This run uses the IHP SG13G2 PDK with a modified .lib file. The gates' delay, capacitance and power values were changed, so the results differ from those of the original IHP SG13G2. The other PDK files (.lef, .gds, wire RC) are unchanged.

**src/rtl/cic_comp_fir.sv**
```systemverilog
// Symmetric odd-length droop-compensation FIR behind the CIC decimator, time-multiplexed over one pre-add/MAC datapath.
// valid_out follows the accepting edge by H+1 cycles; samples arriving while busy are dropped and flagged with overrun.
module cic_comp_fir #(
    parameter int  DATA_WIDTH  = 16,
    parameter int  DATA_FRAC   = 15,
    parameter int  COEFF_WIDTH = 18,
    parameter int  COEFF_FRAC  = 16,
    parameter int  TAPS        = 7,
    localparam int H           = (TAPS + 1) / 2,
    localparam int AW          = $clog2(H),
    localparam int ACC_WIDTH   = DATA_WIDTH + 1 + COEFF_WIDTH + $clog2(H)
) (
    input  logic                          clk,
    input  logic                          rst_n,
    input  logic                          valid_in,
    input  logic                          bypass,
    input  logic signed [DATA_WIDTH-1:0]  fir_in,
    input  logic                          coeff_wr_en,
    input  logic [AW-1:0]                 coeff_addr,
    input  logic signed [COEFF_WIDTH-1:0] coeff_data,
    output logic signed [DATA_WIDTH-1:0]  fir_out,
    output logic                          valid_out,
    output logic                          busy,
    output logic                          overflow,
    output logic                          underflow,
    output logic                          overrun
);

    localparam int XW = $clog2(TAPS);
    localparam int PW = DATA_WIDTH + 1 + COEFF_WIDTH;
    // Products carry DATA_FRAC+COEFF_FRAC fraction bits; the output keeps DATA_FRAC of them.
    localparam int SHIFT = DATA_FRAC + COEFF_FRAC - DATA_FRAC;
    localparam logic signed [ACC_WIDTH-1:0] RND_HALF = ACC_WIDTH'(1) <<< (SHIFT - 1);
    localparam logic signed [ACC_WIDTH-1:0] SAT_MAX  = ACC_WIDTH'((64'sd1 <<< (DATA_WIDTH - 1)) - 64'sd1);
    localparam logic signed [ACC_WIDTH-1:0] SAT_MIN  = -SAT_MAX - ACC_WIDTH'(1);

    typedef enum logic [1:0] {S_IDLE, S_MAC, S_ROUND} state_t;

    function automatic logic signed [COEFF_WIDTH-1:0] default_coeff(input int idx);
        logic signed [COEFF_WIDTH-1:0] c;
        c = '0;
        if (H == 4) begin
            case (idx)
                0:       c = COEFF_WIDTH'(-2048);
                1:       c = COEFF_WIDTH'(4096);
                2:       c = COEFF_WIDTH'(-8192);
                default: c = COEFF_WIDTH'(77824);
            endcase
        end else if (idx == H - 1) begin
            c = COEFF_WIDTH'(1) <<< COEFF_FRAC;
        end
        return c;
    endfunction

    state_t                          state_q;
    logic [AW-1:0]                   k_q;
    logic signed [ACC_WIDTH-1:0]     acc_q;
    logic signed [DATA_WIDTH-1:0]    x_q     [TAPS];
    logic signed [COEFF_WIDTH-1:0]   coeff_q [H];
    logic signed [DATA_WIDTH-1:0]    fir_out_q;
    logic                            valid_out_q, overflow_q, underflow_q, overrun_q;

    logic [XW-1:0]                   tap_idx, mirror_idx;
    logic signed [DATA_WIDTH:0]      pre_add;
    logic signed [PW-1:0]            product;
    logic signed [ACC_WIDTH-1:0]     acc_d, rnd_sum, rnd_val;
    logic signed [DATA_WIDTH-1:0]    sat_val;
    logic                            sat_hi, sat_lo;

    always_comb begin
        tap_idx    = XW'(k_q);
        mirror_idx = XW'(TAPS - 1) - tap_idx;
        // The centre tap has no mirror partner, so it skips the pre-add.
        if (k_q == AW'(H - 1)) begin
            pre_add = (DATA_WIDTH + 1)'(x_q[tap_idx]);
        end else begin
            pre_add = (DATA_WIDTH + 1)'(x_q[tap_idx]) + (DATA_WIDTH + 1)'(x_q[mirror_idx]);
        end
        product = PW'(pre_add) * PW'(coeff_q[k_q]);
        acc_d   = acc_q + ACC_WIDTH'(product);
        rnd_sum = acc_q + RND_HALF;
        rnd_val = rnd_sum >>> SHIFT;
        sat_hi  = rnd_val > SAT_MAX;
        sat_lo  = rnd_val < SAT_MIN;
        if (sat_hi) begin
            sat_val = SAT_MAX[DATA_WIDTH-1:0];
        end else if (sat_lo) begin
            sat_val = SAT_MIN[DATA_WIDTH-1:0];
        end else begin
            sat_val = rnd_val[DATA_WIDTH-1:0];
        end
    end

    always_ff @(posedge clk or negedge rst_n) begin
        if (!rst_n) begin
            state_q     <= S_IDLE;
            k_q         <= '0;
            acc_q       <= '0;
            fir_out_q   <= '0;
            valid_out_q <= 1'b0;
            overflow_q  <= 1'b0;
            underflow_q <= 1'b0;
            overrun_q   <= 1'b0;
            for (int i = 0; i < TAPS; i++) x_q[i] <= '0;
            for (int i = 0; i < H; i++) coeff_q[i] <= default_coeff(i);
        end else begin
            valid_out_q <= 1'b0;
            overrun_q   <= 1'b0;
            // History also advances in bypass so filtering resumes without a fill transient.
            if (valid_in && (bypass || state_q == S_IDLE)) begin
                x_q[0] <= fir_in;
                for (int i = 1; i < TAPS; i++) x_q[i] <= x_q[i-1];
            end
            if (coeff_wr_en && !valid_in && state_q == S_IDLE && int'(coeff_addr) < H) begin
                coeff_q[coeff_addr] <= coeff_data;
            end
            if (bypass) begin
                state_q     <= S_IDLE;
                fir_out_q   <= fir_in;
                valid_out_q <= valid_in;
                overflow_q  <= 1'b0;
                underflow_q <= 1'b0;
            end else begin
                case (state_q)
                    S_IDLE: begin
                        if (valid_in) begin
                            acc_q   <= '0;
                            k_q     <= '0;
                            state_q <= S_MAC;
                        end
                    end
                    S_MAC: begin
                        acc_q     <= acc_d;
                        overrun_q <= valid_in;
                        if (k_q == AW'(H - 1)) begin
                            state_q <= S_ROUND;
                        end else begin
                            k_q <= k_q + 1'b1;
                        end
                    end
                    S_ROUND: begin
                        fir_out_q   <= sat_val;
                        overflow_q  <= sat_hi;
                        underflow_q <= sat_lo;
                        valid_out_q <= 1'b1;
                        overrun_q   <= valid_in;
                        state_q     <= S_IDLE;
                    end
                    default: state_q <= S_IDLE;
                endcase
            end
        end
    end

    assign fir_out   = fir_out_q;
    assign valid_out = valid_out_q;
    assign busy      = (state_q != S_IDLE);
    assign overflow  = overflow_q;
    assign underflow = underflow_q;
    assign overrun   = overrun_q;

endmodule

```
**config.mk**
```make
export PLATFORM = ihp-sg13g2
export DESIGN_NAME = cic_comp_fir
export DESIGN_NICKNAME = d
export VERILOG_FILES = /design/src/rtl/cic_comp_fir.sv
export SDC_FILE = /design/constraint.sdc
export NUM_CORES = 1
export LEC_CHECK = 0
export ABC_CLOCK_PERIOD_IN_PS = 6500
export BUFFER_PORTS_ARGS = -buffer_cell sg13g2_buf_4
export CAP_MARGIN = 20
export CORE_AREA = 35 35 345 348
export CTS_CLUSTER_DIAMETER = 120
export CTS_CLUSTER_SIZE = 6
export DETAILED_ROUTE_END_ITERATION = 12
export DIE_AREA = 0 0 380 383
export LIB_FILES = /design/modified/sg13g2_stdcell_typ_1p20V_25C.lib
export PLACE_DENSITY = 0.83
export SETUP_SLACK_MARGIN = 0.4
export SYNTH_ARGS = -nofsm -noshare
export SYNTH_HDL_FRONTEND = slang
export SYNTH_SLANG_ARGS = --single-unit
```
**constraint.sdc**
```tcl
create_clock -name clk -period 6.5 [get_ports clk]
set_clock_uncertainty 0.1 [all_clocks]
set_input_delay 1.95 -clock clk [delete_from_list [all_inputs] [get_ports clk]]
set_output_delay 1.95 -clock clk [all_outputs]
set_load 0.1 [all_outputs]
```
**ihp-sg13g2_excerpts/config.mk**
```make
# Excerpt of ihp-sg13g2/config.mk
# The design's config.mk overrides what is set with ?=.
export DONT_USE_CELLS += \
sg13g2_lgcp_1 \
sg13g2_sighold \
sg13g2_slgcp_1 \
sg13g2_dfrbp_2
export IO_PLACER_V ?= Metal2
export IO_PLACER_H ?= Metal3
export CORE_MARGIN ?= 17.5
export PLACE_DENSITY ?= 0.65
export MIN_ROUTING_LAYER    ?= Metal2
export MAX_ROUTING_LAYER    ?= Metal5
```
**ihp-sg13g2_excerpts/tech.lef**
```lef
# Excerpt of ihp-sg13g2/lef/sg13g2_tech.lef
LAYER Metal2
  TYPE ROUTING ;
  DIRECTION VERTICAL ;
  PITCH 0.48 ;
  WIDTH 0.20 ;
END Metal2
LAYER Metal3
  TYPE ROUTING ;
  DIRECTION HORIZONTAL ;
  PITCH 0.42 ;
  WIDTH 0.20 ;
END Metal3
LAYER Metal4
  TYPE ROUTING ;
  DIRECTION VERTICAL ;
  PITCH 0.48 ;
  WIDTH 0.20 ;
END Metal4
LAYER Metal5
  TYPE ROUTING ;
  DIRECTION HORIZONTAL ;
  PITCH 0.42 ;
  WIDTH 0.20 ;
END Metal5
# Excerpt of ihp-sg13g2/lef/sg13g2_stdcell.lef
SITE CoreSite
  CLASS CORE ;
  SIZE 0.48 BY 3.78 ;
END CoreSite
```
**ihp-sg13g2_excerpts/setRC.tcl**
```tcl
# Excerpt of ihp-sg13g2/setRC.tcl
# Resistance in kohm and capacitance in pF, per um of wire. Final timing uses extracted values instead.
set_layer_rc -layer Metal2 -resistance 2.53519E-03 -capacitance 1.69121E-04
set_layer_rc -layer Metal3 -resistance 1.54329E-03 -capacitance 1.82832E-04
set_layer_rc -layer Metal4 -resistance 6.31424E-04 -capacitance 1.66454E-04
set_layer_rc -layer Metal5 -resistance 6.84051E-04 -capacitance 8.57431E-05
set_wire_rc -signal -resistance 2.07259E-03 -capacitance 1.73072E-04
set_wire_rc -clock -resistance 2.48603E-03 -capacitance 1.44812E-04
```
**ihp-sg13g2_excerpts/modified/cells.lib**
```liberty
/* modified .lib (not the original values) */
/* Excerpt of the modified library that the flow read. Cells: for some kinds of gate, the type with
   the most instances after synthesis of run 1. It also covers part of the worst setup path after
   layout of run 1. Delay tables are given for some arcs of that path, cut to the rows and columns
   near its slews and loads. Of an arc's conditions, only those that set its delay on the path are
   kept. The other tables are samples, cut to their first index points. Everything else is left out.
   */
/* /design/modified/sg13g2_stdcell_typ_1p20V_25C.lib (modified) */
library (sg13g2_stdcell_typ_1p20V_25C) {
  delay_model : table_lookup;
  capacitive_load_unit (1,pf);
  leakage_power_unit : "1pW";
  time_unit : "1ns";
  voltage_unit : "1V";
  nom_voltage : 1.2;
  power_lut_template (POWER_7x7ds1) {
    variable_1 : input_transition_time;
    variable_2 : total_output_net_capacitance;
  }
  lu_table_template (TIMING_DELAY_7x7ds1) {
    variable_1 : input_net_transition;
    variable_2 : total_output_net_capacitance;
  }
  power_lut_template (passive_POWER_7x1ds1) {
    variable_1 : input_transition_time;
  }
  cell (sg13g2_a21oi_1) {
    area : 9.072;
    cell_leakage_power : 91.5816;
    pin (Y) {
      direction : "output";
      function : "!((A1*A2)+B1)";
    }
    pin (A1) {
      direction : "input";
      capacitance : 0.00310434;
    }
    pin (A2) {
      direction : "input";
      capacitance : 0.00314097;
    }
    pin (B1) {
      direction : "input";
      capacitance : 0.00296464;
    }
  }
  cell (sg13g2_a221oi_1) {
    area : 14.5152;
    pin (Y) {
      direction : "output";
      function : "!((A1*A2)+(B1*B2)+C1)";
      timing () {
        related_pin : "B1";
        timing_sense : negative_unate;
        timing_type : combinational;
        when : "(A1 * !A2 * B2 * !C1)";
        cell_rise (TIMING_DELAY_7x7ds1) {
          index_1 ("0.0186, 0.0966, 0.174");
          index_2 ("0.001, 0.0234, 0.039");
          values ( \
            "0.0925725, 0.287345, 0.420773", \
            "0.118442, 0.316171, 0.450179", \
            "0.137338, 0.341359, 0.475704" \
          );
        }
      }
    }
    pin (A1) {
      direction : "input";
      capacitance : 0.00305555;
    }
    pin (A2) {
      direction : "input";
      capacitance : 0.00309254;
    }
    pin (B1) {
      direction : "input";
      capacitance : 0.00301227;
    }
    pin (B2) {
      direction : "input";
      capacitance : 0.00311121;
    }
    pin (C1) {
      direction : "input";
      capacitance : 0.00294158;
    }
  }
  cell (sg13g2_and2_1) {
    area : 9.072;
    cell_leakage_power : 83.9421;
    pin (X) {
      direction : "output";
      function : "(A*B)";
      timing () {
        related_pin : "A";
        timing_sense : positive_unate;
        timing_type : combinational;
        cell_rise (TIMING_DELAY_7x7ds1) {
          index_1 ("0.0186, 0.0966, 0.174");
          index_2 ("0.001, 0.0234");
          values ( \
            "0.0735902, 0.149941", \
            "0.109321, 0.186752", \
            "0.132768, 0.211116" \
          );
        }
      }
    }
    pin (A) {
      direction : "input";
      capacitance : 0.00322905;
    }
    pin (B) {
      direction : "input";
      capacitance : 0.00322087;
    }
  }
  cell (sg13g2_buf_1) {
    area : 7.2576;
    cell_leakage_power : 43.0236;
    pin (X) {
      direction : "output";
      function : "A";
      timing () {
        related_pin : "A";
        timing_sense : positive_unate;
        timing_type : combinational;
        cell_fall (TIMING_DELAY_7x7ds1) {
          index_1 ("0.0186, 0.0966");
          index_2 ("0.001, 0.0234");
          values ( \
            "0.0442666, 0.0906284", \
            "0.0718043, 0.119394" \
          );
        }
      }
    }
    pin (A) {
      direction : "input";
      capacitance : 0.00287451;
    }
  }
  cell (sg13g2_dfrbpq_1) {
    area : 48.9888;
    cell_leakage_power : 280.784;
    pin (Q) {
      direction : "output";
      function : "IQ";
    }
    pin (CLK) {
      direction : "input";
      capacitance : 0.00293586;
      internal_power () {
        rise_power (passive_POWER_7x1ds1) {
          index_1 ("0.0186, 0.0966, 0.174");
          values ( \
            "0.0127038, 0.0122596, 0.0122899" \
          );
        }
      }
    }
    pin (D) {
      direction : "input";
      capacitance : 0.0015048;
    }
    pin (RESET_B) {
      direction : "input";
      capacitance : 0.00539186;
    }
    ff (IQ,IQN) {
      clear : "RESET_B'";
      clocked_on : "CLK";
      next_state : "D";
    }
  }
  cell (sg13g2_dfrbpq_2) {
    area : 50.8032;
    pin (Q) {
      direction : "output";
      function : "IQ";
      timing () {
        related_pin : "CLK";
        timing_sense : non_unate;
        timing_type : rising_edge;
        cell_fall (TIMING_DELAY_7x7ds1) {
          index_1 ("0.0186, 0.0966, 0.174");
          index_2 ("0.001, 0.0468, 0.078");
          values ( \
            "0.140109, 0.192502, 0.221952", \
            "0.171673, 0.224006, 0.253488", \
            "0.192938, 0.245267, 0.274751" \
          );
        }
      }
    }
    pin (CLK) {
      direction : "input";
      capacitance : 0.0029458;
    }
    pin (D) {
      direction : "input";
      capacitance : 0.00150868;
    }
    pin (RESET_B) {
      direction : "input";
      capacitance : 0.00543856;
    }
    ff (IQ,IQN) {
      clear : "RESET_B'";
      clocked_on : "CLK";
      next_state : "D";
    }
  }
  cell (sg13g2_inv_1) {
    area : 5.4432;
    cell_leakage_power : 33.3917;
    pin (Y) {
      direction : "output";
      function : "!(A)";
      timing () {
        related_pin : "A";
        timing_sense : negative_unate;
        timing_type : combinational;
        cell_rise (TIMING_DELAY_7x7ds1) {
          index_1 ("0.0186, 0.0966, 0.174");
          index_2 ("0.001, 0.0234");
          values ( \
            "0.0183026, 0.0755582", \
            "0.0354517, 0.113367", \
            "0.0440188, 0.143317" \
          );
        }
      }
    }
    pin (A) {
      direction : "input";
      capacitance : 0.00346961;
    }
  }
  cell (sg13g2_mux2_1) {
    area : 18.144;
    cell_leakage_power : 135.486;
    pin (X) {
      direction : "output";
      function : "(!S*A0)+(S*A1)";
    }
    pin (A0) {
      direction : "input";
      capacitance : 0.00286397;
    }
    pin (A1) {
      direction : "input";
      capacitance : 0.00297115;
    }
    pin (S) {
      direction : "input";
      capacitance : 0.00520182;
    }
  }
  cell (sg13g2_mux4_1) {
    area : 38.1024;
    pin (X) {
      direction : "output";
      function : "(A0*(!S0*!S1))+(A1*(S0*!S1))+(A2*(!S0*S1))+(A3*(S0*S1))";
      timing () {
        related_pin : "S1";
        timing_sense : negative_unate;
        timing_type : combinational;
        when : "(A1 * !A3 * S0)";
        cell_rise (TIMING_DELAY_7x7ds1) {
          index_1 ("0.0186, 0.0966");
          index_2 ("0.039, 0.0648");
          values ( \
            "0.150925, 0.200762", \
            "0.173622, 0.223455" \
          );
        }
      }
    }
    pin (A0) {
      direction : "input";
      capacitance : 0.00286587;
    }
    pin (A1) {
      direction : "input";
      capacitance : 0.00284253;
    }
    pin (A2) {
      direction : "input";
      capacitance : 0.00286448;
    }
    pin (A3) {
      direction : "input";
      capacitance : 0.00292809;
    }
    pin (S0) {
      direction : "input";
      capacitance : 0.00849624;
    }
    pin (S1) {
      direction : "input";
      capacitance : 0.00516859;
    }
  }
  cell (sg13g2_nand2_1) {
    area : 7.2576;
    cell_leakage_power : 53.6221;
    pin (Y) {
      direction : "output";
      function : "!(A*B)";
    }
    pin (A) {
      direction : "input";
      capacitance : 0.00369399;
    }
    pin (B) {
      direction : "input";
      capacitance : 0.00381199;
    }
  }
  cell (sg13g2_nand2_2) {
    area : 10.8864;
    pin (Y) {
      direction : "output";
      function : "!(A*B)";
      timing () {
        related_pin : "B";
        timing_sense : negative_unate;
        timing_type : combinational;
        cell_fall (TIMING_DELAY_7x7ds1) {
          index_1 ("0.0966, 0.174");
          index_2 ("0.001, 0.0468");
          values ( \
            "0.0562084, 0.16675", \
            "0.0693118, 0.197669" \
          );
        }
      }
    }
    pin (A) {
      direction : "input";
      capacitance : 0.00715727;
    }
    pin (B) {
      direction : "input";
      capacitance : 0.00731281;
    }
  }
  cell (sg13g2_nor2_1) {
    area : 7.2576;
    cell_leakage_power : 44.7787;
    pin (Y) {
      direction : "output";
      function : "!(A+B)";
      timing () {
        related_pin : "A";
        timing_sense : negative_unate;
        timing_type : combinational;
        cell_rise (TIMING_DELAY_7x7ds1) {
          index_1 ("0.0186, 0.0966, 0.174");
          index_2 ("0.001, 0.0234");
          values ( \
            "0.0327194, 0.134875", \
            "0.0511763, 0.159151", \
            "0.061205, 0.180333" \
          );
        }
      }
    }
    pin (A) {
      direction : "input";
      capacitance : 0.00352719;
    }
    pin (B) {
      direction : "input";
      capacitance : 0.00338611;
    }
  }
  cell (sg13g2_o21ai_1) {
    area : 9.072;
    cell_leakage_power : 51.9224;
    pin (Y) {
      direction : "output";
      function : "!((A1+A2)*B1)";
      timing () {
        related_pin : "A2";
        timing_sense : negative_unate;
        timing_type : combinational;
        cell_rise (TIMING_DELAY_7x7ds1) {
          index_1 ("0.0186, 0.0966, 0.174");
          index_2 ("0.001, 0.0234");
          values ( \
            "0.0538051, 0.199055", \
            "0.0808656, 0.231833", \
            "0.0998586, 0.263851" \
          );
        }
      }
      internal_power () {
        related_pin : "B1";
        rise_power (POWER_7x7ds1) {
          index_1 ("0.0186, 0.0966, 0.174");
          index_2 ("0.001, 0.0234, 0.039");
          values ( \
            "0.00193328, 0.00251954, 0.00251084", \
            "0.0017582, 0.0022501, 0.00229459", \
            "0.00192746, 0.00208497, 0.00224063" \
          );
        }
      }
    }
    pin (A1) {
      direction : "input";
      capacitance : 0.00394471;
    }
    pin (A2) {
      direction : "input";
      capacitance : 0.0039085;
    }
    pin (B1) {
      direction : "input";
      capacitance : 0.00375527;
    }
  }
  cell (sg13g2_or2_1) {
    area : 9.072;
    cell_leakage_power : 80.4265;
    pin (X) {
      direction : "output";
      function : "(A+B)";
      timing () {
        related_pin : "A";
        timing_sense : positive_unate;
        timing_type : combinational;
        cell_rise (TIMING_DELAY_7x7ds1) {
          index_1 ("0.0186, 0.0966, 0.174");
          index_2 ("0.001, 0.0234, 0.039");
          values ( \
            "0.060876, 0.132128, 0.179036", \
            "0.101013, 0.17283, 0.219795", \
            "0.126897, 0.199653, 0.246574" \
          );
        }
      }
    }
    pin (A) {
      direction : "input";
      capacitance : 0.00234531;
    }
    pin (B) {
      direction : "input";
      capacitance : 0.00218226;
    }
  }
  cell (sg13g2_xnor2_1) {
    area : 14.5152;
    cell_leakage_power : 111.017;
    pin (Y) {
      direction : "output";
      function : "!(A^B)";
      internal_power () {
        related_pin : "B";
        rise_power (POWER_7x7ds1) {
          index_1 ("0.0186, 0.0966, 0.174");
          index_2 ("0.001, 0.0234");
          values ( \
            "0.0116934, 0.0116448", \
            "0.0111977, 0.0114294", \
            "0.0112059, 0.0114499" \
          );
        }
      }
    }
    pin (A) {
      direction : "input";
      capacitance : 0.00556557;
    }
    pin (B) {
      direction : "input";
      capacitance : 0.00503743;
    }
  }
  cell (sg13g2_xor2_1) {
    area : 14.5152;
    pin (X) {
      direction : "output";
      function : "(A^B)";
      timing () {
        related_pin : "B";
        timing_sense : positive_unate;
        timing_type : combinational;
        when : "!A";
        cell_rise (TIMING_DELAY_7x7ds1) {
          index_1 ("0.0966, 0.174");
          index_2 ("0.001, 0.0234");
          values ( \
            "0.107238, 0.239204", \
            "0.128743, 0.260786" \
          );
        }
      }
    }
    pin (A) {
      direction : "input";
      capacitance : 0.00568782;
    }
    pin (B) {
      direction : "input";
      capacitance : 0.00508425;
    }
  }
}
```
Results with the modified .lib:
# After elaboration in Yosys (flattened, before gate mapping)
# Cells that the tools add are included.
op_classes:
  addsub: 5
  n_bitwise: 5
  n_eq_ne: 7
  n_reduce_logical: 14
  n_mux: 34
  magnitude_cmp: 7
  multipliers: 1
ops:
  columns: ["op", "count"]
  rows:
  - ["2-to-1 mux 16 bit", 8]
  - ["binary-select mux 16 bit (select 3 bit)", 2]
  - ["one-hot mux 37 bit (2 select lines)", 1]
  - ["bitwise mux 72 bit", 1]
  - ["2-to-1 mux 18 bit", 3]
  - ["adder 37 x 17 -> 37 bit (second input constant)", 1]
  - ["adder 37 x 35 -> 37 bit", 1]
  - ["2-to-1 mux 37 bit", 1]
  - ["binary-select mux 18 bit (select 2 bit)", 1]
  - ["demux 18 bit (select 2 bit)", 1]
  - ["multiplier 17 x 18 -> 35 bit", 1]
  - ["> comparator 21 x 16 -> 1 bit (second input constant)", 1]
  - ["less-than comparator 21 x 16 -> 1 bit (second input constant)", 1]
  - ["adder 16 x 16 -> 17 bit", 1]
  - ["2-to-1 mux 17 bit", 1]
  - ["2-to-1 mux 2 bit", 5]
  - [">= comparator 4 bit (second input constant)", 2]
  - ["2-to-1 mux 1 bit", 8]
  - ["one-hot mux 2 bit (2 select lines)", 2]
  - [">= comparator 3 bit (second input constant)", 2]
  - ["inequality test 3 bit (second input constant)", 2]
  - ["NOT 2 -> 3 bit", 2]
  - ["nonzero test 2 bit", 3]
  - ["equality test 2 bit (second input constant)", 2]
  - ["16 further kinds", 20]
totals:
  reg_bits: 245
  word_cells: 92
  output_inout_bits: 21
  in_bits: 41

# Depth between registers and ports, before layout
# Gate-level depths: netlist of run 1.
logic_depth:
  word_depth: 10
  ltp_mapped: 56
  ltp_nobuf: 40

# Worst setup path after synthesis of run 1
# OpenSTA, ideal clock, no wires.
synth_timing:
  path_type: "register -> register"
  startpoint: "register k_q[0]"
  endpoint: "register acc_q[36]"
  arrival_ns: 5.493
  stages_incl_launch_ff: 55
  slack_ns: 0.801
  required_time_ns: 6.294
  n_path_buf: 14
  setup_ns: 0.106
  period_less_slack_ns: 5.699
  cell_sequence: "dfrbpq_1 > buf_16 > buf_16 > buf_16 > mux4_1 > buf_4 > xnor2_1 > nor2_1 > a21o_1 > a21o_1 > buf_4 > a21o_1 > buf_2 > a221oi_1 > buf_1 > nand3_1 > a21o_1 > buf_2 > [19 not listed] > a21oi_2 > o21ai_1 > a21oi_2 > buf_8 > a21oi_2 > o21ai_1 > nand3_1 > a21oi_2 > a21oi_2 > nor3_1 > o21ai_1 > buf_4 > or2_1 > a21oi_2 > or2_2 > a21oi_2 > xor2_1 > o21ai_1"
synth_via:
  elab_chain_len: 10
synth_lines:
  columns: ["element", "line", "source"]
  rows:
  - ["start, declared", "56", "logic [AW-1:0] k_q;"]
  - ["start signal, assigned", "138", "k_q <= k_q + 1'b1;"]
  - ["subtractor 3 x 2 -> 3 bit", "72", "mirror_idx = XW'(TAPS - 1) - tap_idx;"]
  - ["NOT 3 -> 4 bit (not written as such)", "77", "pre_add = (DATA_WIDTH + 1)'(x_q[tap_idx]) + (DATA_WIDTH + 1)'(x_q[mirror_idx]);"]
  - ["binary-select mux 16 bit (select 3 bit)", "77", null]
  - ["2-to-1 mux 16 bit (not written as such) (2 in a row)", "77", null]
  - ["adder 16 x 16 -> 17 bit", "77", null]
  - ["2-to-1 mux 17 bit", "74", "if (k_q == AW'(H - 1)) begin"]
  - ["multiplier 17 x 18 -> 35 bit (*)", "79", "product = PW'(pre_add) * PW'(coeff_q[k_q]);"]
  - ["adder 37 x 35 -> 37 bit (*)", "80", "acc_d = acc_q + ACC_WIDTH'(product);"]
  - ["one-hot mux 37 bit (2 select lines) (*)", "124", "case (state_q)"]
  - ["end signal, assigned", "98", "acc_q <= '0;"]
  - ["end signal, assigned", "127", "acc_q <= '0;"]
  - ["end signal, assigned", "133", "acc_q <= acc_d;"]
  - ["end, declared", "57", "logic signed [ACC_WIDTH-1:0] acc_q;"]
# Every way passes the cells marked *; elsewhere a longest branch is shown, timed or not. The select of a mux whose other input is x is not followed.
# A chain may end at the register's enable or synchronous reset.

# Worst setup path after layout of run 1
layout_timing:
  startpoint: "register k_q[1]"
  endpoint: "register acc_q[33]"
# Same word-level chain as after synthesis.

# Use of the excerpt's cells after synthesis of run 1
synth_cell_usage:
  columns: ["lib_cell", "count", "total_area_um2"]
  rows:
  - ["xnor2_1", 577, 8375.3]
  - ["nand2_1", 535, 3882.8]
  - ["o21ai_1", 507, 4599.5]
  - ["nor2_1", 466, 3382.0]
  - ["buf_1", 375, 2721.6]
  - ["a21oi_1", 353, 3202.4]
  - ["dfrbpq_1", 245, 12002.3]
  - ["mux2_1", 208, 3774.0]
  - ["xor2_1", 178, 2583.7]
  - ["inv_1", 132, 718.5]
  - ["a221oi_1", 107, 1553.1]
  - ["and2_1", 105, 952.6]
  - ["or2_1", 77, 698.5]
  - ["mux4_1", 45, 1714.6]
  - ["nand2_2", 5, 54.4]
  - ["types not in the excerpt (28)", 1056, 11837.8]
  - ["total", 4971, 62053.1]

# Cell delays on the worst setup path of the routed design of run 1
# With extracted wires. A load is pins plus wire; the timer also models wire resistance, so a delay can differ from the table's value at that load.
layout_path_start:
  path_type: "register -> register"
  launch_clock_arrival_ns: 0.2489
layout_arcs:
  columns: ["lib_cell", "arc", "edges", "wire_delay_in_ns", "input_slew_ns", "load_pF", "arc_delay_ns", "out_arrival_ns"]
  rows:
  - ["dfrbpq_2", "CLK to Q", "rise to fall", 0.0000, 0.0189, 0.0329, 0.1764, 0.4253]
  - ["buf_8", "A to X", "fall to fall", 0.0005, 0.0528, 0.0794, 0.0878, 0.5136]
  - ["buf_1", "A to X", "fall to fall", 0.0007, 0.0384, 0.0087, 0.0673, 0.5815]
  - ["mux4_1", "S1 to X", "fall to rise", 0.0001, 0.0304, 0.0420, 0.1596, 0.7412]
  - ["nand2_2", "B to Y", "rise to fall", 0.0014, 0.1254, 0.0190, 0.1070, 0.8495]
  - ["a21o_2", "A1 to X", "fall to fall", 0.0002, 0.0745, 0.0468, 0.2074, 1.0571]
  - ["buf_1", "A to X", "fall to fall", 0.0009, 0.0899, 0.0120, 0.0926, 1.1506]
  - ["a221oi_1", "B1 to Y", "fall to rise", 0.0002, 0.0395, 0.0136, 0.2093, 1.3600]
  - ["buf_4", "A to X", "rise to rise", 0.0003, 0.2218, 0.0826, 0.1862, 1.5465]
  - ["nand2_1", "B to Y", "rise to fall", 0.0076, 0.0881, 0.0151, 0.1201, 1.6742]
  - ["xnor2_1", "B to Y", "fall to rise", 0.0001, 0.1143, 0.0127, 0.1564, 1.8307]
  - ["xor2_1", "B to X", "rise to rise", 0.0001, 0.1403, 0.0171, 0.2142, 2.0451]
  - ["[30 not listed]", null, null, null, null, null, null, null]
  - ["o21ai_1", "A2 to Y", "fall to rise", 0.0001, 0.0664, 0.0160, 0.1697, 5.5373]
  - ["a21oi_1", "A1 to Y", "rise to fall", 0.0001, 0.1728, 0.0054, 0.1078, 5.6452]
  - ["o21ai_1", "A1 to Y", "fall to rise", 0.0000, 0.0874, 0.0151, 0.1774, 5.8227]
  - ["a21oi_2", "A1 to Y", "rise to fall", 0.0002, 0.1652, 0.0079, 0.0952, 5.9181]
  - ["o21ai_1", "A2 to Y", "fall to rise", 0.0001, 0.0637, 0.0079, 0.1149, 6.0332]
  - ["buf_1", "A to X", "rise to rise", 0.0000, 0.1047, 0.0070, 0.0864, 6.1196]
  - ["a21oi_2", "A2 to Y", "rise to fall", 0.0001, 0.0336, 0.0045, 0.0521, 6.1718]
  - ["o21ai_1", "A2 to Y", "fall to rise", 0.0000, 0.0635, 0.0043, 0.0914, 6.2632]
  - ["a22oi_1", "B1 to Y", "rise to fall", 0.0000, 0.0764, 0.0080, 0.0874, 6.3506]
  - ["a21oi_2", "B1 to Y", "fall to rise", 0.0001, 0.1131, 0.0101, 0.0962, 6.4468]
  - ["xnor2_1", "B to Y", "rise to rise", 0.0002, 0.0769, 0.0050, 0.1055, 6.5524]
  - ["o21ai_1", "A2 to Y", "rise to fall", 0.0000, 0.0847, 0.0022, 0.0596, 6.6121]
layout_path_end:
  arrival_ns: 6.6121
  required_time_ns: 6.5494
  slack_ns: -0.0627

Results with the modified .lib:
==> results of run 1 <==
[through the flow]
stage	instances	setup TNS, ns	area [um2]
after floorplan	4971	0	62060
after global placement	4943	-0.05069	61540
after detailed placement	4943	-1.152	61540
after CTS	5153	0	65590
after global routing	5282	-2.168	66960
final	5282	-0.1192	66960
[metal layers]
| layer | global-route usage [%] | wire [um] | vias up |
|---|---|---|---|
| Metal5 | 0.05380 | 1210 | - |
| Metal4 | 1.965 | 22210 | 148 |
| Metal1 | - | - | 17710 |
| Metal2 | 32.13 | 73220 | 17670 |
| Metal3 | 21.89 | 71290 | 2903 |
[worst min-delay path by stage]
| stage | start | end | slack (ns) | cells past startpoint |
|---|---|---|---|---|
| finish | coeff_q[24] | coeff_q[24] | 0.15 | 1 |
| CTS | coeff_q[54] | coeff_q[54] | 0.15 | 1 |
| detailed placement | coeff_q[18] | coeff_q[18] | 0.14 | 1 |
| floorplan | coeff_q[32] | coeff_q[32] | 0.13 | 2 |
| global placement | coeff_q[32] | coeff_q[32] | 0.14 | 2 |
| global route | coeff_q[44] | coeff_q[44] | 0.15 | 1 |
[state kept, by name, summed over array words and instances, names as in the netlist]
register and flops:
k_q 2, underflow 1, overrun 1, fir_out 16
overflow 1, x_q 112, state_q 2, acc_q 37
coeff_q 72, valid_out 1
[area by class of cell]
type | count | share of cell area [%]
multi-input cells | 4037 | 66.79
repair buffers | 804 | 10.24
inverters | 136 | 1.122
clock inverters | 2 | 0.02168
flip-flops and latches | 245 | 17.93
clock buffers | 58 | 3.896
[what timing repair did]
action                                  CTS  global route
setup buffers                           150           129
endpoints found under the setup margin   10            12
gates resized for setup                  65            71
pin swaps                               100           121
[cells in the final DEF (no fill, tap or decap), types with 15 or more instances in the layout]
cell type  synthesis  final
xnor2_1          577    577
a22oi_1           79     79
nand4_1           50     50
and3_1            36     36
xor2_1           178    178
a21oi_2           25     54
a221oi_1         107    107
or3_1             36     32
nand2b_1          96     95
nand2_2            5     15
a21oi_1          353    324
mux4_1            45     45
buf_1            375    600
inv_1            132    132
nor2b_1           53     53
mux2_1           208    207
nor3_1           117    110
a21o_1           157    147
o21ai_1          507    507
nand3b_1          19     19
nand3_1          121    121
buf_4             54     77
nor4_1            35     27
and4_1            20     19
buf_2            106    114
nand2_1          535    525
nor2_1           466    460
and2_1           105    100
dfrbpq_1         245    243
or2_1             77     74
buf_16             4     59
[kinds of logic (layout without fill, tap and decap cells)]
kind of cell    count (synthesis)  count (layout)  share of synthesized area [%]
buf+inv                       689            1000                          9.234
flops                         245             245                          19.34
simple gates                 1800            1800                          24.64
mux                           253             253                          8.845
xor+xnor                      755             755                          17.66
compound gates               1229            1229                          20.28
==> impl_results.md, run 1 <==
* Placer Congestion at 0.6239
* Ports at 62
* WL final at about 170000 um
* # rows at 82
* Worst R2R Setup Slack at -0.06 ns
* Commonest cells post-synth: xnor2_1 (577), nand2_1 (535), o21ai_1 (507)
* Slew @ Worst Pin at 0.6365 ns
* Mean Syn Cell Area at 12.48 um2
* Largest area contributor in the netlist: dfrbpq_1
* WHS at 0.1457 ns
* Crit path top cell by count: o21ai_1
* Number of hold buffers added after CTS at 0
* Die area at 0.1455 mm2
* FF+latch count, synth at 245
* Reg2Reg Depth at 53
* # Taps at 0
* Minimum clock period at 6.563 ns
* # H-tree levels at 3
* Slew HR at between 70% and 80%
* Die width at around 380 um
* Critical Path Max Stage Delay at approximately 0.24 ns
* Top-area cell type share of the netlist area at 19.34%
* Antenna-violating nets left at 0
* Fraction of layout cells with a size suffix above 1 at 7.630%
* Multi-input logic area at 0.04473 mm2
* Max-Cap Viols at 0
* Syn Nets at 5012
* Clock sink count at 245
* Reg-to-Reg Start: k_q[1]
* Drt first pass iters at 5
* Seq/Total Area, Yosys at 19.34%
* Initial DRC count at 3501
* Crit. End Element: flop
* # diodes at 0
* Largest net degree at the start of global routing at 9
* # fillers at between 4000 and 5000
* Critical path class: flop to flop
* FF/Latch Area at 0.01201 mm2
* Cells after Synth at 4971
* WP data arrival at approximately 6.6 ns
* Status: finished with violations
* Final hold violations at 0
* Global Route Usage Sum at 13.74%
* CTS tree: done
* DRC Markers at 0
* Initial Utilization at 64.67%
* Number of vias per cell at between 7 and 8
* Tcrit/Tclk final at 101.0%
* Setup ws final at -0.06272 ns
* Max-slew violations at 0
* Fin nets at ~5300
* Failing checks: negative setup slack
* Post-synth cell types at between 40 and 50
* Worst path required time at 6.55 ns
* RSZ-0062 raised after global routing: yes
* Longest Clk Path Bufs at 3
* Max Fclk at 152.4 MHz
* Detailed-placement wirelength estimate at between 100000 and 150000 um
* Fin util at 69.78%
* Synth Warn # at 1
* Synthesis-to-finish area growth at 7.909%
* Synth area leaders: dfrbpq_1 (19%), xnor2_1 (13%), o21ai_1 (7.4%), nand2_1 (6.3%), mux2_1 (6.1%)
* Final number of setup-violating endpoints at 3
* DIE HEIGHT at 383 um
* Clk pin slew, worst setup/hold paths at 0.02 ns
* Hold WC Path Type: flop to flop
* Wire per inst at 31.79 um
* Count leader, synth: xnor2_1
* Max-fanout violation count at 0
* Clk root buf: buf_16
* CP max FO at 8
* GR Overflow Total at 0
* Worst-Skew Late Latency at roughly 0.26 ns
* Cell Area, Synth at 0.06206 mm2
* CP Capture Point: acc_q[33]
* Vias at ~38000
* Core area at roughly 0.096 mm2
* Initial antenna violation count at 0
* RR Endpoint: acc_q[33]
* Worst setup startpoint: k_q[1]
* Top_reg_cell synth: dfrbpq_1
* Number of global-route vias before repair at 34430
* Port Buffers at 61
* CTS Buf Count at just over 50
* Critical Path Start Type: flop
* First-pass GRT wire length at about 240000 um
* Cell depth of the worst setup path at 53
* Pre-CTS setup slack at -0.2977 ns
* CP top delay family: compound AO/OA/AOI/OAI gates
* Worst path bufs/invs at 13
* Slowest-stage cell, CP: and4_2
Power of run 1 is not shown: default switching activity piles up to over one toggle a cycle in this logic, so the estimate is an artifact.
==> inputs of run 2 (changes only) <==
ABC_CLOCK_PERIOD_IN_PS = 5700   (was 6500)
CORE_AREA = 35 35 358 361   (was 35 35 345 348)
DIE_AREA = 0 0 393 396   (was 0 0 380 383)
PLACE_DENSITY = 0.8   (was 0.83)
clock period = 5.7 ns   (was 6.5 ns; I/O delays follow)
Results with the modified .lib:
==> run 2 against run 1 <==
Net effect:
- the run still ends with negative setup slack unresolved
- non-clock buffer count grew 1032
- final cell count rose by 20%
- setup slack worse by 0.90 ns
- core utilization up 2.7 points
- global-route usage rose by 0.96 points
- critical endpoint is now acc_q[36]
- largest cell class unchanged
- highest routed layer unchanged
==> impl_results.md, run 2 (synthesis gave the netlist of run 1 again) <==
* RSZ-0062 raised after global routing: yes (unchanged)
* Die width at 393 um (was 380 um)
* HP Start: coeff_q[9] (was coeff_q[24])
* Slowest-stage cell, CP: dfrbpq_2 (was and4_2)
* Fraction of layout cells with a size suffix above 1 at 8.389% (was 7.630%)
* Clk root buf: buf_16 (unchanged)
* Initial Utilization at 59.88% (was 64.67%)
* Wire per inst at 29.92 um (was 31.79 um)
* Metal3 wire length at 76460 um (was 71290 um)
* Setup ws final at -0.9603 ns (was -0.06272 ns)
* Crit. End Element: flop (unchanged)
* Initial antenna violation count at 0 (unchanged)
* Max-slew violations at 0 (unchanged)
* Fin area at 0.07517 mm2 (was 0.06696 mm2)
* Most common cell after layout, fill and taps aside: buf_1 (unchanged)
* Max-Cap Viols at 0 (unchanged)
* Max-fanout violation count at 0 (unchanged)
* Placer Congestion at 0.5772 (was 0.6239)
* Final hold violations at 0 (unchanged)
* Vias at 43380 (was 38430)
* Port Buffers at 61 (unchanged)
* Global Route Usage Sum at 14.71% (was 13.74%)
* Detailed-placement wirelength estimate at 141000 um (was 123500 um)
* # H-tree levels at 3 (unchanged)
* Max reg flops at 112 (unchanged)
* Critical Path Start Type: flop (unchanged)
* DRC Markers at 0 (unchanged)
* Slew @ Worst Pin at 0.8010 ns (was 0.6365 ns)
* DRT Metal2 WL at 80400 um (was 73220 um)
* Initial DRC count at 4592 (was 3501)
* Slew HR at 68.06% (was 74.61%)
* WP data arrival at 6.71 ns (was 6.61 ns)
* # diodes at 0 (unchanged)
* Status: finished with violations (unchanged)
* DP Area at 0.07108 mm2 (was 0.06154 mm2)
* # fillers at 4611 (was 4536)
* Die area at 0.1556 mm2 (was 0.1455 mm2)
* Worst path required time at 5.75 ns (was 6.55 ns)
* GR Overflow Total at 0 (unchanged)
* Core area at 0.1036 mm2 (was 0.09596 mm2)
* Tcrit/Tclk final at 116.8% (was 101.0%)
* Post-route insts no fill at 6318 (was 5282)
* Clock sink count at 245 (unchanged)
* Worst setup startpoint: k_q[0] (was k_q[1])
* Number of global-route vias before repair at 39240 (was 34430)
* Failing checks: negative setup slack (unchanged)
* Largest net degree at the start of global routing at 9 (unchanged)
* Metal4 WL at 30500 um (was 22210 um)
* Hold WC Path Type: flop to flop (unchanged)
* Drt first pass iters at 8 (was 5)
* Worst-Skew Late Latency at 0.26 ns (about the same)
* DIE HEIGHT at 396 um (was 383 um)
* WL final at 189000 um (was 167900 um)
* Crit path top cell by count: xnor2_1 (was o21ai_1)
* Placed insts at 6120 (was 4943)
* Ports at 62 (unchanged)
* Reg-to-Reg Start: k_q[0] (was k_q[1])
* First-pass GRT wire length at 275700 um (was 240400 um)
* # Taps at 0 (unchanged)
* Largest register by flop count: x_q (unchanged)
* Clk pin slew, worst setup/hold paths at 0.02 ns (about the same)
* Max Fclk at 150.1 MHz (was 152.4 MHz)
* WHS at 0.1477 ns (was 0.1457 ns)
* Minimum clock period at 6.660 ns (was 6.563 ns)
* Fin nets at 6348 (was 5316)
* Synthesis-to-finish area growth at 21.13% (was 7.909%)
* Number of vias per cell at 6.866 (was 7.275)
* Final number of setup-violating endpoints at 12 (was 3)
* Longest Clk Path Bufs at 3 (unchanged)
* Critical Path Max Stage Delay at 0.21 ns (was 0.24 ns)
* Critical path class: flop to flop (unchanged)
* CP max FO at 8 (unchanged)
* Most frequent cells in the layout: buf_1 (1491), xnor2_1 (577), nand2_1 (527) (was buf_1 (600), xnor2_1 (577), nand2_1 (525))
* CTS tree: done (unchanged)
* Top Registers: x_q x112, coeff_q x72, acc_q x37 (unchanged)
* Antenna-violating nets left at 0 (unchanged)
* CTS Buf Count at 51 (unchanged)
* # rows at 85 (was 82)
==> run 2: cell count changes in the layout (fill, tap and decap cells not counted), sizes merged <==
cell | previous run | this run
buf | 862 | 1898
==> run 2: layout make-up <==
type | count | area (um2) | area share, %
Inverter | 136 | 753.0 | 1.002
Clock inverter | 2 | 14.52 | 0.01931
Clock buffer | 62 | 2638 | 3.510
Sequential cell | 245 | 12000 | 15.97
Timing Repair Buffer | 1836 | 15100 | 20.09
Multi-Input combinational cell | 4037 | 44660 | 59.41
==> run 2: layer usage <==
layer,up-vias,track usage (%),part of all wire (%)
Metal4,230,3.276,16
Metal5,-,0.07193,0.89
Metal1,19780,-,-
Metal3,3919,22.07,40
Metal2,19460,34.85,43
==> run 2: path summary, 6_finish.rpt <==
path                               end  slack, ns  cells past startpoint
max                          acc_q[36]      -0.96                     50
min                         coeff_q[9]       0.15                      1
max reg2reg                  acc_q[36]      -0.96                     50
min reg2reg                 coeff_q[9]       0.15                      1
max in group asynchronous      x_q[52]       2.59                      7
min in group asynchronous  fir_out[15]       1.52                      1
==> run 2: metrics by stage <==
stage | TNS [ns] | setup slack [ns] | util, %
floorplan | 0 | 0.07467 | -
global placement | -2.214 | -0.4211 | 68.58
detailed placement | -4.203 | -0.6683 | 68.58
CTS | -2.600 | -0.4180 | 71.82
global route | -11.34 | -1.277 | 72.53
finish | -7.324 | -0.9603 | 72.53
==> run 2: worst max-delay path, delay by kind of cell (launching register included) <==
kind / cells / cell delay (ns)
AOI/OAI and AO/OA: 20 / 2.25
xor gates and xnor gates: 13 / 2.03
buffers and inverters: 10 / 1.14
DFF: 1 / 0.21
muxes: 1 / 0.20
and+or+nand+nor: 6 / 0.58
==> run 2: what timing repair did <==
| item | 4_1_cts | 5_1_grt |
|---|---|---|
| pin swaps | 95 | 124 |
| hold buffers | 0 | 0 |
| endpoints found under the setup margin | 13 | 18 |
| resized for setup | 49 | 54 |
| setup buffers | 68 | 66 |
Power of run 2 is left out for the same reason.
==> inputs of run 3 (changes only) <==
BUFFER_PORTS_ARGS = unset   (was -buffer_cell sg13g2_buf_4)
CORE_AREA = 35 35 355 358   (was 35 35 358 361)
DIE_AREA = 0 0 390 393   (was 0 0 393 396)
DONT_BUFFER_PORTS = 1   (was unset)
PLACE_DENSITY = 0.81   (was 0.8)
Results with the modified .lib:
==> run 3 against run 2 <==
Net effect:
- the run still ends with negative setup slack unresolved
- global-route usage up 0.58 points
- design area down 2.5%
- sequential cell count unchanged
- largest cell class unchanged
- highest routed layer unchanged
- hold slack better by 0.0045 ns
==> impl_results.md, run 3 (synthesis gave the netlist of run 1 again) <==
* Status: finished with violations (unchanged)
* Failing checks: negative setup slack (unchanged)
* Die width at 390 um (was 393 um)
* Reg2Reg Depth at 49 (was 50)
* Max-fanout violation count at 0 (unchanged)
* Crit. End Element: flop (unchanged)
* Global Route Usage Sum at 15.28% (was 14.71%)
* Slowest-stage cell, CP: dfrbpq_2 (unchanged)
* Placer Congestion at 0.5886 (was 0.5772)
* Core area at 0.1015 mm2 (was 0.1036 mm2)
* Port Buffers at 0 (was 61)
* # diodes at 0 (unchanged)
* Slew HR at 73.39% (was 68.06%)
* Hold WC Path Type: flop to flop (unchanged)
* Most frequent cells in the layout: buf_1 (1304), xnor2_1 (577), nand2_1 (524) (was buf_1 (1491), xnor2_1 (577), nand2_1 (527))
* Max-slew violations at 0 (unchanged)
* RSZ-0062 raised after global routing: yes (unchanged)
* Detailed-placement wirelength estimate at 136000 um (was 141000 um)
* Top Registers: x_q x112, coeff_q x72, acc_q x37 (unchanged)
* Critical Path Max Stage Delay at 0.22 ns (was 0.21 ns)
* DRC Markers at 0 (unchanged)
* # fillers at 4461 (was 4611)
* CTS Buf Count at 52 (was 51)
* Total negative slack at -6.509 ns (was -7.324 ns)
* Number of vias per cell at 7.084 (was 6.866)
* WP data arrival at 6.55 ns (was 6.71 ns)
* Ports at 62 (unchanged)
* Multi-input logic area at 0.04471 mm2 (was 0.04466 mm2)
* Slew @ Worst Pin at 0.6672 ns (was 0.8010 ns)
* Largest net degree at the start of global routing at 246 (was 9)
* FF/Latch Area at 0.01201 mm2 (was 0.01200 mm2)
* Setup ws final at -0.8055 ns (was -0.9603 ns)
* Longest Clk Path Bufs at 3 (unchanged)
* Clk root buf: buf_16 (unchanged)
* # rows at 84 (was 85)
* Max-Cap Viols at 0 (unchanged)
* Drt first pass iters at 9 (was 8)
* Worst path required time at 5.74 ns (was 5.75 ns)
* Placed insts at 5875 (was 6120)
* Synthesis-to-finish area growth at 18.13% (was 21.13%)
* Reg-to-Reg Start: k_q[0] (unchanged)
* Worst Hold Path Cells at 1 (unchanged)
* Critical path class: flop to flop (unchanged)
* Final number of setup-violating endpoints at 11 (was 12)
* Wire per inst at 32.26 um (was 29.92 um)
* Metal4 GRT Util at 5.510% (was 3.276%)
* Fin nets at 6114 (was 6348)
* Grt Metal2 use at 35.68% (was 34.85%)
* Minimum clock period at 6.506 ns (was 6.660 ns)
* Global route hottest layer: Metal2 (unchanged)
* Pre-CTS setup slack at -0.4419 ns (was -0.6683 ns)
* Max Fclk at 153.7 MHz (was 150.1 MHz)
* CP max FO at 8 (unchanged)
* Fraction of layout cells with a size suffix above 1 at 8.085% (was 8.389%)
* GR Overflow Total at 0 (unchanged)
* Hold EP: coeff_q[26] (was coeff_q[9])
* Most common cell after layout, fill and taps aside: buf_1 (unchanged)
* Number of global-route vias before repair at 38460 (was 39240)
* RR Endpoint: acc_q[36] (unchanged)
* Max reg flops at 112 (unchanged)
* Largest register by flop count: x_q (unchanged)
* HP Start: coeff_q[26] (was coeff_q[9])
* First-pass GRT wire length at 278700 um (was 275700 um)
* Vias at 43110 (was 43380)
* Antenna-violating nets left at 0 (unchanged)
* Crit path top cell by count: a21oi_2 (was xnor2_1)
* Number of hold buffers added after CTS at 0 (unchanged)
* Initial Utilization at 61.14% (was 59.88%)
* # Taps at 0 (unchanged)
* Initial antenna violation count at 1 (was 0)
* Clk pin slew, worst setup/hold paths at 0.02 ns (about the same)
* Worst-Skew Late Latency at 0.25 ns (was 0.26 ns)
* Clock sink count at 245 (unchanged)
* Post-route insts no fill at 6085 (was 6318)
* Tcrit/Tclk final at 114.1% (was 116.8%)
* Final hold violations at 0 (unchanged)
* Worst R2R Setup Slack at -0.81 ns (was -0.96 ns)
* CTS tree: done (unchanged)
* DIE HEIGHT at 393 um (was 396 um)
* GR Util Metal3 at 21.85% (was 22.07%)
* WL final at 196300 um (was 189000 um)
* Initial DRC count at 4833 (was 4592)
* Critical Path Start Type: flop (unchanged)
* # H-tree levels at 3 (unchanged)
* Die area at 0.1533 mm2 (was 0.1556 mm2)
[run 3: worst max-delay path by stage]
stage | from | end | slack [ns]
6_report | k_q[0] | acc_q[36] | -0.81
5_1_grt | k_q[0] | acc_q[36] | -1.16
3_5_place_dp | k_q[0] | acc_q[36] | -0.44
4_1_cts | k_q[0] | acc_q[33] | -0.41
2_1_floorplan | k_q[0] | acc_q[36] | 0.07
3_3_place_gp | k_q[0] | acc_q[33] | -0.29
[run 3: per-stage QoR]
step                      utilization, %  cell area [um2]  hold slack (ns)
after global placement             67.86            68880           0.1400
after global routing               72.22            73310           0.1590
after floorplan                        -            62100           0.1305
after CTS                          71.26            72330           0.1485
after detailed placement           67.86            68880           0.1409
final                              72.22            73310           0.1522
[run 3: cell type report]
type | instances | share of cell area, %
Multi-Input combinational cell | 4037 | 60.98
Timing Repair Buffer | 1601 | 17.98
Sequential cell | 245 | 16.38
Clock buffer | 63 | 3.589
Inverter | 136 | 1.025
Clock inverter | 3 | 0.04455
[run 3: layer usage]
metal / routed length (um) / up-vias / share of wire (%)
Metal4: 37380 / 352 / 19
Metal2: 80880 / 19370 / 41
Metal1: - / 19320 / -
Metal3: 76260 / 4066 / 39
Metal5: 1771 / - / 0.90
[run 3: what timing repair did]
item / 4_1_cts / 5_1_grt
cloned: 0 / 0
pin swaps: 115 / 133
setup endpoints to repair: 12 / 18
gates resized for setup: 52 / 76
setup buffers: 68 / 76
[run 3: critical path, delay by kind of cell (launching register included)]
family	cells	cell delay, ns
flops	1	0.22
compound gates	23	2.73
buf+inv	10	0.96
xor+xnor	9	1.45
mux	1	0.22
simple gates	6	0.69
Power of run 3 is left out for the same reason.
